`config.mk`:
```
export PLATFORM = asap7
export DESIGN_NAME = dm_arbiter_flat
export DESIGN_NICKNAME = d
export VERILOG_FILES = /design/src/rtl/dm_arbiter_pkg.sv /design/src/rtl/dm_arbiter_if.sv /design/src/rtl/dm_rdata_reg.sv /design/src/rtl/dm_arbiter.sv /design/src/flat_wrapper.sv
export SDC_FILE = /design/constraint.sdc
export NUM_CORES = 1
export LEC_CHECK = 0
export ABC_CLOCK_PERIOD_IN_PS = 302
export BUFFER_PORTS_ARGS = -buffer_cell BUFx2_ASAP7_75t_R
export CORE_ASPECT_RATIO = 1.4
export CORE_MARGIN = 1
export CORE_UTILIZATION = 43
export CORNER = TC
export CTS_CLUSTER_DIAMETER = 20
export CTS_CLUSTER_SIZE = 25
export DETAILED_ROUTE_END_ITERATION = 8
export PLACE_DENSITY = 0.93
export SLEW_MARGIN = 25
export SYNTH_ARGS = -nofsm -noshare
export SYNTH_HDL_FRONTEND = slang
export SYNTH_SLANG_ARGS = --single-unit
```
`constraint.sdc`:
```
# times in ps, capacitances in fF
create_clock -name Clk -period 302 [get_ports Clk]
set_input_delay 30.2 -clock Clk [delete_from_list [all_inputs] [get_ports Clk]]
set_output_delay 30.2 -clock Clk [all_outputs]
set_load 10 [all_outputs]
```
`src/rtl/dm_arbiter_pkg.sv`:
```
// -----------------------------------------------------------------------------
// dm_arbiter_pkg
// Shared definitions for the data-memory arbiter slice: default bus widths,
// starvation defaults and the read/write opcode encoding of the We signal.
// -----------------------------------------------------------------------------
package dm_arbiter_pkg;

    localparam int AW_DEF           = 16;   // byte address width
    localparam int DW_DEF           = 16;   // data width
    localparam int STARVE_LIMIT_DEF = 4;    // A grants allowed while B waits
    localparam int CW_DEF           = 4;    // starvation counter width

    // Encoding of a requester's We line
    localparam logic OP_RD = 1'b0;
    localparam logic OP_WR = 1'b1;

    // Saturating increment for the starvation counter (width fixed by CW_DEF
    // callers pass a value already sized to their counter; this helper works
    // on the widest legal counter and is sliced by the caller).
    function automatic logic [15:0] sat_inc(input logic [15:0] value,
                                            input logic [15:0] max_value);
        sat_inc = (value >= max_value) ? max_value : value + 16'd1;
    endfunction

endpackage

```
`src/rtl/dm_arbiter_if.sv`:
```
// -----------------------------------------------------------------------------
// dm_arbiter_if
// One requester's connection to the arbiter.
//   Req/We/Addr/WData : request, held stable by the requester until Gnt is
//                       sampled high at a rising edge
//   Gnt               : combinational grant for the current cycle
//   RValid/RData      : registered read return, RValid high for one cycle
// Modports: master = requester side, slave = arbiter side.
// -----------------------------------------------------------------------------
interface dm_arbiter_if
    import dm_arbiter_pkg::*;
#(
    parameter int AW = AW_DEF,
    parameter int DW = DW_DEF
);
    logic          Req;
    logic          We;
    logic [AW-1:0] Addr;
    logic [DW-1:0] WData;
    logic          Gnt;
    logic          RValid;
    logic [DW-1:0] RData;

    modport master (
        output Req, We, Addr, WData,
        input  Gnt, RValid, RData
    );

    modport slave (
        input  Req, We, Addr, WData,
        output Gnt, RValid, RData
    );
endinterface

```
`src/rtl/dm_rdata_reg.sv`:
```
// -----------------------------------------------------------------------------
// dm_rdata_reg
// Per-port read-return register. Captures the memory's combinational read data
// on the edge that completes a granted read and flags it valid for exactly the
// following cycle. The data itself holds until the next captured read.
//   Clk, Rst  : clock, synchronous active-high reset
//   cap       : a read for this port is granted this cycle
//   mem_rdata : combinational read data from the memory
//   rvalid    : read data valid (registered)
//   rdata     : read data (registered)
// -----------------------------------------------------------------------------
module dm_rdata_reg
    import dm_arbiter_pkg::*;
#(
    parameter int DW = DW_DEF
) (
    input  logic          Clk,
    input  logic          Rst,
    input  logic          cap,
    input  logic [DW-1:0] mem_rdata,
    output logic          rvalid,
    output logic [DW-1:0] rdata
);

    logic          rvalid_reg;
    logic [DW-1:0] rdata_reg;

    always_ff @(posedge Clk) begin
        if (Rst) begin
            rvalid_reg <= 1'b0;
            rdata_reg  <= '0;
        end else begin
            rvalid_reg <= cap;
            if (cap) begin
                rdata_reg <= mem_rdata;
            end
        end
    end

    assign rvalid = rvalid_reg;
    assign rdata  = rdata_reg;

endmodule

```
`src/rtl/dm_arbiter.sv`:
```
// -----------------------------------------------------------------------------
// dm_arbiter
// Shares a single-port data memory between port A (CPU load/store, fixed
// priority) and port B (boot loader / debug DMA). One transaction is granted
// per cycle; a starvation counter forces a B grant after STARVE_LIMIT
// consecutive A grants while B waits.
//   Clk, Rst          : clock, synchronous active-high reset
//   a_bus, b_bus      : requester connections (dm_arbiter_if.slave)
//   MemAddr/MemWData  : address / write data to memory (0 when idle)
//   MemRead/MemWrite  : memory strobes for the granted transaction
//   MemRData          : combinational read data from memory
// -----------------------------------------------------------------------------
module dm_arbiter
    import dm_arbiter_pkg::*;
#(
    parameter int AW           = AW_DEF,
    parameter int DW           = DW_DEF,
    parameter int STARVE_LIMIT = STARVE_LIMIT_DEF,
    parameter int CW           = CW_DEF
) (
    input  logic          Clk,
    input  logic          Rst,
    dm_arbiter_if.slave   a_bus,
    dm_arbiter_if.slave   b_bus,
    output logic [AW-1:0] MemAddr,
    output logic [DW-1:0] MemWData,
    output logic          MemRead,
    output logic          MemWrite,
    input  logic [DW-1:0] MemRData
);

    localparam logic [CW-1:0] LIMIT   = CW'(STARVE_LIMIT);
    localparam logic [CW-1:0] CNT_MAX = '1;

    logic          force_b;
    logic          a_gnt;
    logic          b_gnt;
    logic [CW-1:0] starve_cnt_reg;
    logic [CW-1:0] starve_cnt_next;

    // ---------------------------------------------------------------- grants
    // Gnt is suppressed during reset so no memory access or capture can be
    // started while the block is being cleared.
    always_comb begin
        force_b = b_bus.Req && (starve_cnt_reg >= LIMIT);
        b_gnt   = !Rst && b_bus.Req && (!a_bus.Req || force_b);
        a_gnt   = !Rst && a_bus.Req && !b_gnt;
    end

    assign a_bus.Gnt = a_gnt;
    assign b_bus.Gnt = b_gnt;

    // ---------------------------------------------------------- memory drive
    always_comb begin
        MemAddr  = '0;
        MemWData = '0;
        MemRead  = 1'b0;
        MemWrite = 1'b0;
        if (a_gnt) begin
            MemAddr  = a_bus.Addr;
            MemWData = a_bus.WData;
            MemRead  = (a_bus.We == OP_RD);
            MemWrite = (a_bus.We == OP_WR);
        end else if (b_gnt) begin
            MemAddr  = b_bus.Addr;
            MemWData = b_bus.WData;
            MemRead  = (b_bus.We == OP_RD);
            MemWrite = (b_bus.We == OP_WR);
        end
    end

    // ------------------------------------------------------ starvation count
    // Counts A grants taken while B is waiting. Any B grant, or B withdrawing
    // its request, restarts the count.
    always_comb begin
        starve_cnt_next = starve_cnt_reg;
        if (b_gnt || !b_bus.Req) begin
            starve_cnt_next = '0;
        end else if (a_gnt) begin
            starve_cnt_next = (starve_cnt_reg == CNT_MAX) ? CNT_MAX
                                                          : starve_cnt_reg + CW'(1);
        end
    end

    always_ff @(posedge Clk) begin
        if (Rst) begin
            starve_cnt_reg <= '0;
        end else begin
            starve_cnt_reg <= starve_cnt_next;
        end
    end

    // -------------------------------------------------- read return per port
    // Index 0 is port A, index 1 is port B.
    logic [1:0]    rd_cap;
    logic [1:0]    rvalid_v;
    logic [DW-1:0] rdata_v [2];

    assign rd_cap[0] = a_gnt && (a_bus.We == OP_RD);
    assign rd_cap[1] = b_gnt && (b_bus.We == OP_RD);

    generate
        for (genvar gi = 0; gi < 2; gi++) begin : g_rret
            dm_rdata_reg #(
                .DW (DW)
            ) u_rdata_reg (
                .Clk       (Clk),
                .Rst       (Rst),
                .cap       (rd_cap[gi]),
                .mem_rdata (MemRData),
                .rvalid    (rvalid_v[gi]),
                .rdata     (rdata_v[gi])
            );
        end
    endgenerate

    assign a_bus.RValid = rvalid_v[0];
    assign a_bus.RData  = rdata_v[0];
    assign b_bus.RValid = rvalid_v[1];
    assign b_bus.RData  = rdata_v[1];

endmodule

```
`src/flat_wrapper.sv`:
```
// flat-port wrapper written by rule: the top's interface ports become plain ports
module dm_arbiter_flat import dm_arbiter_pkg::*;
#(
    parameter int AW           = AW_DEF,
    parameter int DW           = DW_DEF,
    parameter int STARVE_LIMIT = STARVE_LIMIT_DEF,
    parameter int CW           = CW_DEF
)
  (Clk, Rst, MemAddr, MemWData, MemRead, MemWrite, MemRData, a_bus_Req, a_bus_We, a_bus_Addr, a_bus_WData, a_bus_Gnt, a_bus_RValid, a_bus_RData, b_bus_Req, b_bus_We, b_bus_Addr, b_bus_WData, b_bus_Gnt, b_bus_RValid, b_bus_RData);
  dm_arbiter_if #(.AW(AW), .DW(DW)) a_bus_i ();
  dm_arbiter_if #(.AW(AW), .DW(DW)) b_bus_i ();
  input  logic Clk;
  input  logic Rst;
  output logic [AW-1:0] MemAddr;
  output logic [DW-1:0] MemWData;
  output logic MemRead;
  output logic MemWrite;
  input  logic [DW-1:0] MemRData;
  input wire logic [$bits(a_bus_i.Req)-1:0] a_bus_Req;
  input wire logic [$bits(a_bus_i.We)-1:0] a_bus_We;
  input wire logic [$bits(a_bus_i.Addr)-1:0] a_bus_Addr;
  input wire logic [$bits(a_bus_i.WData)-1:0] a_bus_WData;
  output wire logic [$bits(a_bus_i.Gnt)-1:0] a_bus_Gnt;
  output wire logic [$bits(a_bus_i.RValid)-1:0] a_bus_RValid;
  output wire logic [$bits(a_bus_i.RData)-1:0] a_bus_RData;
  input wire logic [$bits(b_bus_i.Req)-1:0] b_bus_Req;
  input wire logic [$bits(b_bus_i.We)-1:0] b_bus_We;
  input wire logic [$bits(b_bus_i.Addr)-1:0] b_bus_Addr;
  input wire logic [$bits(b_bus_i.WData)-1:0] b_bus_WData;
  output wire logic [$bits(b_bus_i.Gnt)-1:0] b_bus_Gnt;
  output wire logic [$bits(b_bus_i.RValid)-1:0] b_bus_RValid;
  output wire logic [$bits(b_bus_i.RData)-1:0] b_bus_RData;
  assign a_bus_i.Req = a_bus_Req;
  assign a_bus_i.We = a_bus_We;
  assign a_bus_i.Addr = a_bus_Addr;
  assign a_bus_i.WData = a_bus_WData;
  assign a_bus_Gnt = a_bus_i.Gnt;
  assign a_bus_RValid = a_bus_i.RValid;
  assign a_bus_RData = a_bus_i.RData;
  assign b_bus_i.Req = b_bus_Req;
  assign b_bus_i.We = b_bus_We;
  assign b_bus_i.Addr = b_bus_Addr;
  assign b_bus_i.WData = b_bus_WData;
  assign b_bus_Gnt = b_bus_i.Gnt;
  assign b_bus_RValid = b_bus_i.RValid;
  assign b_bus_RData = b_bus_i.RData;
  dm_arbiter #(.AW(AW), .DW(DW), .STARVE_LIMIT(STARVE_LIMIT), .CW(CW)) u_core (.Clk(Clk), .Rst(Rst), .a_bus(a_bus_i), .b_bus(b_bus_i), .MemAddr(MemAddr), .MemWData(MemWData), .MemRead(MemRead), .MemWrite(MemWrite), .MemRData(MemRData));
endmodule
```
==> results.txt, run 1 <==
The DRC violations left came out at 0. The arrival time reported for the critical path endpoint came out at ~270 ps. The post-synthesis instance area is 27.3 um^2. The clock insertion delay at the later pin of the skew report is a little over 50 ps. The wire length of the first global-routing pass came out at 1290 um. The floorplan die area came out at ~100 um^2. The post-placement worst setup slack came out at 42.5 ps. Across the routed clock network, the largest skew measured is 3.73 ps. The largest voltage drop on the vdd net is 2.63 mV.

Using the TritonRoute via totals, the vias-per-cell ratio works out to 6.21. The number of antenna diodes in the final layout is 0. The number of vias after detailed routing is ~2700. The non-filler instance count after layout came out at 441. The total of max-cap violations came out at 0. The final max-slew violation count came to 0.

The overall routing resource usage is 0.101. Synthesis instantiated 22 different standard cells from the library. Data on the critical path is required at its endpoint by 272 ps. Across all setup checks in the final design, the least slack found is approximately 1.4 ps.

The period utilization came out at 0.995. The number of hold violations in the final report is 0. The most used flip-flop cell after synthesis is DFFHQNx1. The layout overhead on the synthesized area came out at 60.7%. The detailed-routed wire length on M4 came out at 87 um.

Setup repair after global routing could not meet its margin everywhere. The post-synthesis sequential area ratio is 0.405. The count of nets after finishing is 458.

The final hold slack came out at 4.09 ps. Once detailed placement completed, the half-perimeter wirelength came to about 650 um. The maximum clock frequency is 3.33 GHz.

After detailed routing, the average wire length per cell comes to roughly 2 um. The initial detailed-routing violation count is 29. The clock period could shrink to approximately 300 ps. The final weighted congestion in routability-driven placement is around 0.56.

The wire length on M2 came out at 265 um. The core area is approximately 60 um^2. The number of buffers inserted by port buffering is 155. STA classifies the critical path startpoint as a register.

The overflow left after global routing is 0. The deepest clock path buffer count came out at 2. Once detail routing completed, the nets flagged for antenna violations numbered 0. The fraction of layout cells with a size suffix above 1 came out at 0.702.

STA classifies the critical path endpoint as an output port. The detailed-routed wire length on M3 is 430 um. The total routed wirelength came out at 886 um. The H-tree depth reported by CTS is 2. The headroom to the max-slew limit came out at 0.789. Along the worst path, the maximum fanout reaches 30. The critical path is of the register to output port type. The number of placed instances with taps included came out at 422. The pin count of the biggest net entering global routing came out at 33. The clock sink count came out at 38.

In this run the clock root is driven by a BUFx2. The post-synthesis average cell area is around 0.13 um^2. After synthesis, the share of flip-flops with an asynchronous set or reset is 0. The number of global-route vias before repair is about 2700.

TritonCTS built the clock tree. The register with the most flip-flops in the layout has 32 of them. The width of the chip came out at slightly below 9 um. The ratio of total power to cell area is 8880 nW/um^2. The pre-antenna-repair detailed-routing pass consisted of 4 iterations. The chip height is about 11 um. The area taken by flip-flops and latches came out at 11.1 um^2. For this run, the number of Yosys warnings is 1.

Synthesis handed over a netlist of 208 instances. Counting the fill cells in the layout gives between 300 and 400. The actual slew at the worst max-slew pin came out at 67.6 ps. The initial core utilization came out at 0.445. The class of the most critical hold timing path is input pin to register.

The CTS clock-pin slew for the worst setup and hold paths came out at 37 ps. The flow ran to the end, and the final reports show no timing, DRC or antenna violations. The I/O pin count is 156. The initialized floorplan defines 34 standard-cell rows. The setup-violating endpoint count in the final report came out at 0. The most common cell after layout, fill and taps aside is BUFx2. In the layout the commonest cells are 130 x BUFx2, 38 x DFFHQNx1, 37 x INVx1. Counting every net in the synthesized netlist gives 294.

The multi-input combinational cells in the finished layout cover a total of around 13 um^2. Synthesis inferred 38 register bits. The static leakage came out at 0.0456 uW. The clock buffer count from CTS is 5.
## cell usage after synthesis (all sizes together), types with 2 or more instances
master / n / area (um^2)
NAND2: 2 / 0.233
AND4: 2 / 0.204
AO22: 32 / 4.49
NOR2: 2 / 0.175
OA21: 32 / 3.27
AND2: 3 / 0.262
INV: 39 / 1.76
BUF: 17 / 1.69
AND3: 4 / 0.350
OA211: 16 / 1.87
DFFHQN: 38 / 11.1
AO21: 17 / 1.49
## metrics by stage
stage               cell area [um^2]  setup TNS, ps  total power (uW)  utilization
CTS                             41.6          -33.0               379        0.676
global route                    43.9           -158               400        0.715
global placement                39.7              0               301        0.646
detailed placement              39.7              0               302        0.646
finish                          43.9              0               390        0.715
floorplan                       27.3              0               263            -
## cell type report
| cell class | instances | area share |
|---|---|---|
| tie cells | 1 | 0.000995 |
| clock inverters | 2 | 0.00332 |
| well taps | 68 | 0.0451 |
| inverters | 39 | 0.0401 |
| repair buffers | 174 | 0.353 |
| flip-flops and latches | 38 | 0.252 |
| multi-input cells | 113 | 0.295 |
| clock buffers | 6 | 0.0109 |
## metal layers
metal,vias up,track usage,part of all wire
M3,231,0.198,0.49
M2,1348,0.189,0.30
M6,0,0,0
M4,110,0.0353,0.098
M5,0,0.0765,0.12
M7,-,0,0
M1,1048,-,-
## power breakdown
part / switching, uW / internal (uW) / leakage, uW / total [uW]
Sequential: 2.01 / 156 / 0.00844 / 158
Combinational: 91.7 / 65.1 / 0.0366 / 157
Clock: 49.5 / 25.6 / 0.000631 / 75.2
Total: 143 / 247 / 0.0456 / 390
## logic make-up after synthesis
group / after synthesis / synth area share
buffers and inverters: 56 / 0.126
flip-flops: 38 / 0.405
other: 1 / 0.00160
XOR/XNOR: 1 / 0.00587
AND/OR/NAND/NOR: 15 / 0.0544
AO/OA/AOI/OAI: 97 / 0.406
## path summary, 6_finish.rpt
| path | startpoint | endpoint | slack (ps) | depth (start not counted) |
|---|---|---|---|---|
| max | u_core.starve_cnt_reg[3] | MemAddr[15] | 1 | 5 |
| min | MemRData[10] | u_core.g_rret[0].u_rdata_reg.rdata[10] | 4 | 2 |
| max reg2reg | u_core.starve_cnt_reg[3] | u_core.g_rret[0].u_rdata_reg.rdata[4] | 35 | 7 |
| min reg2reg | u_core.starve_cnt_reg[2] | u_core.starve_cnt_reg[1] | 57 | 1 |
## repair_timing
item,in CTS,in global routing
gates cloned,2,1
endpoints found under the setup margin,34,33
pin swaps,3,1
endpoints found under the hold margin,2,1
hold buffers,1,1
resized for setup,46,62
setup buffers,2,4
## critical path, cell delays in order (launching register included)
cell      delay (ps)
DFFHQNx1          62
AND2x2            28
OA211x2           40
BUFx12f           28
AO22x1            33
BUFx6f            25
Note: power is estimated with default switching activity, not from simulation.
==> run 2, diff against run 1 <==
--- a/config.mk
+++ b/config.mk
@@ -14,7 +14,7 @@
 export CTS_CLUSTER_DIAMETER = 20
 export CTS_CLUSTER_SIZE = 25
 export DETAILED_ROUTE_END_ITERATION = 8
-export PLACE_DENSITY = 0.93
+export PLACE_DENSITY = 0.82
 export SLEW_MARGIN = 25
 export SYNTH_ARGS = -nofsm -noshare
 export SYNTH_HDL_FRONTEND = slang
==> run 2 against run 1 <==
The flow now finishes with violations (setup timing). Critical path type unchanged. Largest power group unchanged. Combinational power is essentially flat. Highest routed layer unchanged. First-iteration DRC count grew 83%. Via count shrank 1.8%. Maximum frequency shrank 1.2%. Register-to-register slack gained 7 ps. Total power grew 4.5%.
==> results.txt, run 2 (synthesized netlist as in run 1, its figures left out) <==
The worst reg2reg path startpoint is u_core.starve_cnt_reg[2] (was u_core.starve_cnt_reg[3]). The total routed wirelength is 838 um (was 886 um). The core area came out at 61.5 um^2 (unchanged).

The period utilization came out at 1.01 (was 0.995). The arrival time reported for the critical path endpoint is 274 ps (was 270 ps). The root buffer cell is BUFx2 (unchanged).

The CTS clock-pin slew for the worst setup and hold paths came out at 37 ps (about the same). The final antenna-violating net count is 0 (unchanged). The source of the worst hold timing path was MemRData[7] (was MemRData[10]). The switching fraction of total power came out at 0.348 (was 0.367). The detail-routed via count per cell is 6.18 (was 6.21). The maximum fanout along the worst path came out at 5 (was 30).

The worst-case register-to-register setup slack is 42 ps (was 35 ps). The number of buffers inserted by port buffering is 155 (unchanged). Setup repair after global routing missed its margin: yes (unchanged). The half-perimeter wire length of the detailed placement result is 656 um (was 647 um). The critical path required time is 272 ps (about the same). The width of the chip is 8.74 um (unchanged). The wire length of the first global-routing pass is 1230 um (was 1290 um). The layout overhead on the synthesized area came to 59.0% (was 60.7%). The logic gate share of total power was 0.379 (was 0.402). The fraction of layout cells with a size suffix above 1 came out at 0.700 (was 0.702). The I/O pin count came out at 156 (unchanged). The final weighted congestion in routability-driven placement was 0.559 (was 0.556).

The chip height is 11.4 um (unchanged). The launching element type of the critical path is a register (unchanged). The number of global-route vias before repair came out at 2525 (was 2671).

The placement row count came to 34 (unchanged). The minimum period implied by the final worst setup slack is 304 ps (was 301 ps). The H-tree depth reported by CTS was 2 (unchanged). The critical path launch point is u_core.starve_cnt_reg[2] (was u_core.starve_cnt_reg[3]). The setup-violating endpoint count in the final report came out at 7 (was 0). The checks that failed: setup timing. The static leakage is 0.0450 uW (was 0.0456 uW). The part of the power in the clock network is 0.233 (was 0.193). The most common cell after layout, fill and taps aside is BUFx2 (unchanged). The largest clock skew in the final design is 4.49 ps (was 3.73 ps). The design internal power is 266 uW (was 247 uW). The antenna diode instance count is 0 (unchanged). The non-filler instance count after layout came to 435 (was 441). The overall power after layout came to 407 uW (was 390 uW). The largest voltage drop on the vdd net came to 2.58 mV (was 2.63 mV). The worst setup margin is -2.27 ps (was 1.37 ps). The deepest clock path buffer count was 2 (unchanged). The total of max-cap violations is 0 (unchanged). The number of buffers added for setup after CTS is 0 (was 2). The count of nets after finishing came to 452 (was 458). The pin count of the biggest net entering global routing came out at 32 (was 33). The final-layout setup total negative slack is -11.7 ps (was 0 ps). The clock buffer count from CTS came to 5 (unchanged). The nature of the critical path endpoint is an output port (unchanged). The clock sink count came out at 38 (unchanged). The share of total power in sequential cells is 0.388 (was 0.405). The CTS tree is done (unchanged).

The actual slew at the worst max-slew pin is 65.3 ps (was 67.6 ps). The initial detailed-routing violation count came out at 53 (was 29). The total net switching power is 142 uW (was 143 uW). The type of the worst setup path is register to output port (unchanged). The clock insertion delay at the later pin of the skew report came out at 52 ps (about the same). The routed length per instance was 1.93 um (was 2.01 um). The DRC violations left came to 0 (unchanged).

Commonest cells after routing, fill and taps aside: 130 x BUFx2, 38 x DFFHQNx1, 37 x INVx1 (unchanged). The design area is 43.5 um^2 (was 43.9 um^2). The class of the most critical hold timing path is input pin to register (unchanged). Run status: finished with violations (was completed). The final max-slew violation count came to 0 (unchanged). The initial core utilization came out at 0.445 (unchanged). The number of iterations in the first detailed-routing pass came to 3 (was 4). The headroom to the max-slew limit is 0.796 (was 0.789). The floorplan die area came out at 99.9 um^2 (unchanged). The placed standard-cell area was 39.6 um^2 (was 39.7 um^2). The overflow left after global routing came out at 0 (unchanged). The number of vias after detailed routing came out at 2689 (was 2737).

The maximum clock frequency came out at 3.29 GHz (was 3.33 GHz). The number of hold violations in the final report came to 0 (unchanged). The number of placed instances with taps included is 421 (was 422). The flip-flop count of the largest register after layout is 32 (unchanged). The overall routing resource usage is 0.0969 (was 0.101). The ratio of total power to cell area came out at 9370 nW/um^2 (was 8880 nW/um^2).
## run 2: cell types whose count changed in the layout (fill, tap and decap cells not counted), sizes merged
cell	before	now
BUF	180	175
INV	41	40
## run 2: worst max-delay path, stage by stage, from the launching register on
cell and delay, ps:
DFFHQNx1 64, AND3x1 35, NOR3x1 27, BUFx6f 28
AO21x1 23, AND2x2 21, BUFx6f 23
## run 2: final timing paths
check,cells past startpoint,end
worst max register to register,6,u_core.g_rret[0].u_rdata_reg.rdata[12]
worst min register to register,1,u_core.starve_cnt_reg[1]
worst min-delay path,2,u_core.g_rret[0].u_rdata_reg.rdata[7]
worst max-delay path,6,MemWrite
## run 2: per-stage QoR
| step | util | worst slack, ps | hold WS [ps] |
|---|---|---|---|
| floorplan | - | 27.3 | 32.3 |
| global placement | 0.644 | 45.1 | 54.9 |
| detailed placement | 0.644 | 42.3 | 55.3 |
| CTS | 0.677 | -3.82 | 3.10 |
| global route | 0.707 | -11.4 | 0.0702 |
| finish | 0.707 | -2.27 | 4.86 |
## run 2: routing by layer
metal / global-route usage / up-vias / wire length, um
M1: - / 1037 / -
M2: 0.183 / 1301 / 268
M3: 0.180 / 247 / 368
M4: 0.0558 / 104 / 104
M5: 0.0624 / 0 / 96
M6: 0 / 0 / 0
M7: 0 / - / 0
## run 2: timing repair
action / 4_1_cts / 5_1_grt
cloned: 1 / 2
pin swaps: 1 / 11
endpoints found under the hold margin: 2 / 2
endpoints found under the setup margin: 34 / 34
resized for setup: 50 / 57
hold buffers: 1 / 2
## run 2: power by group through the flow
stage          Clock [uW]  Combinational, uW  Sequential [uW]
3_5_place_dp            0                138              165
3_3_place_gp            0                137              165
4_1_cts              95.8                145              158
6_report             94.9                154              158
2_1_floorplan           0               98.9              164
5_1_grt              99.9                159              158
## run 2: cell type report
class	count	area, um^2
Fill cell	340	18.0
Timing Repair Buffer	168	14.9
Multi-Input combinational cell	113	12.8
Sequential cell	38	11.1
Tap cell	68	1.98
Inverter	39	1.76
Clock buffer	7	0.773
Clock inverter	1	0.0729
Tie cell	1	0.0437
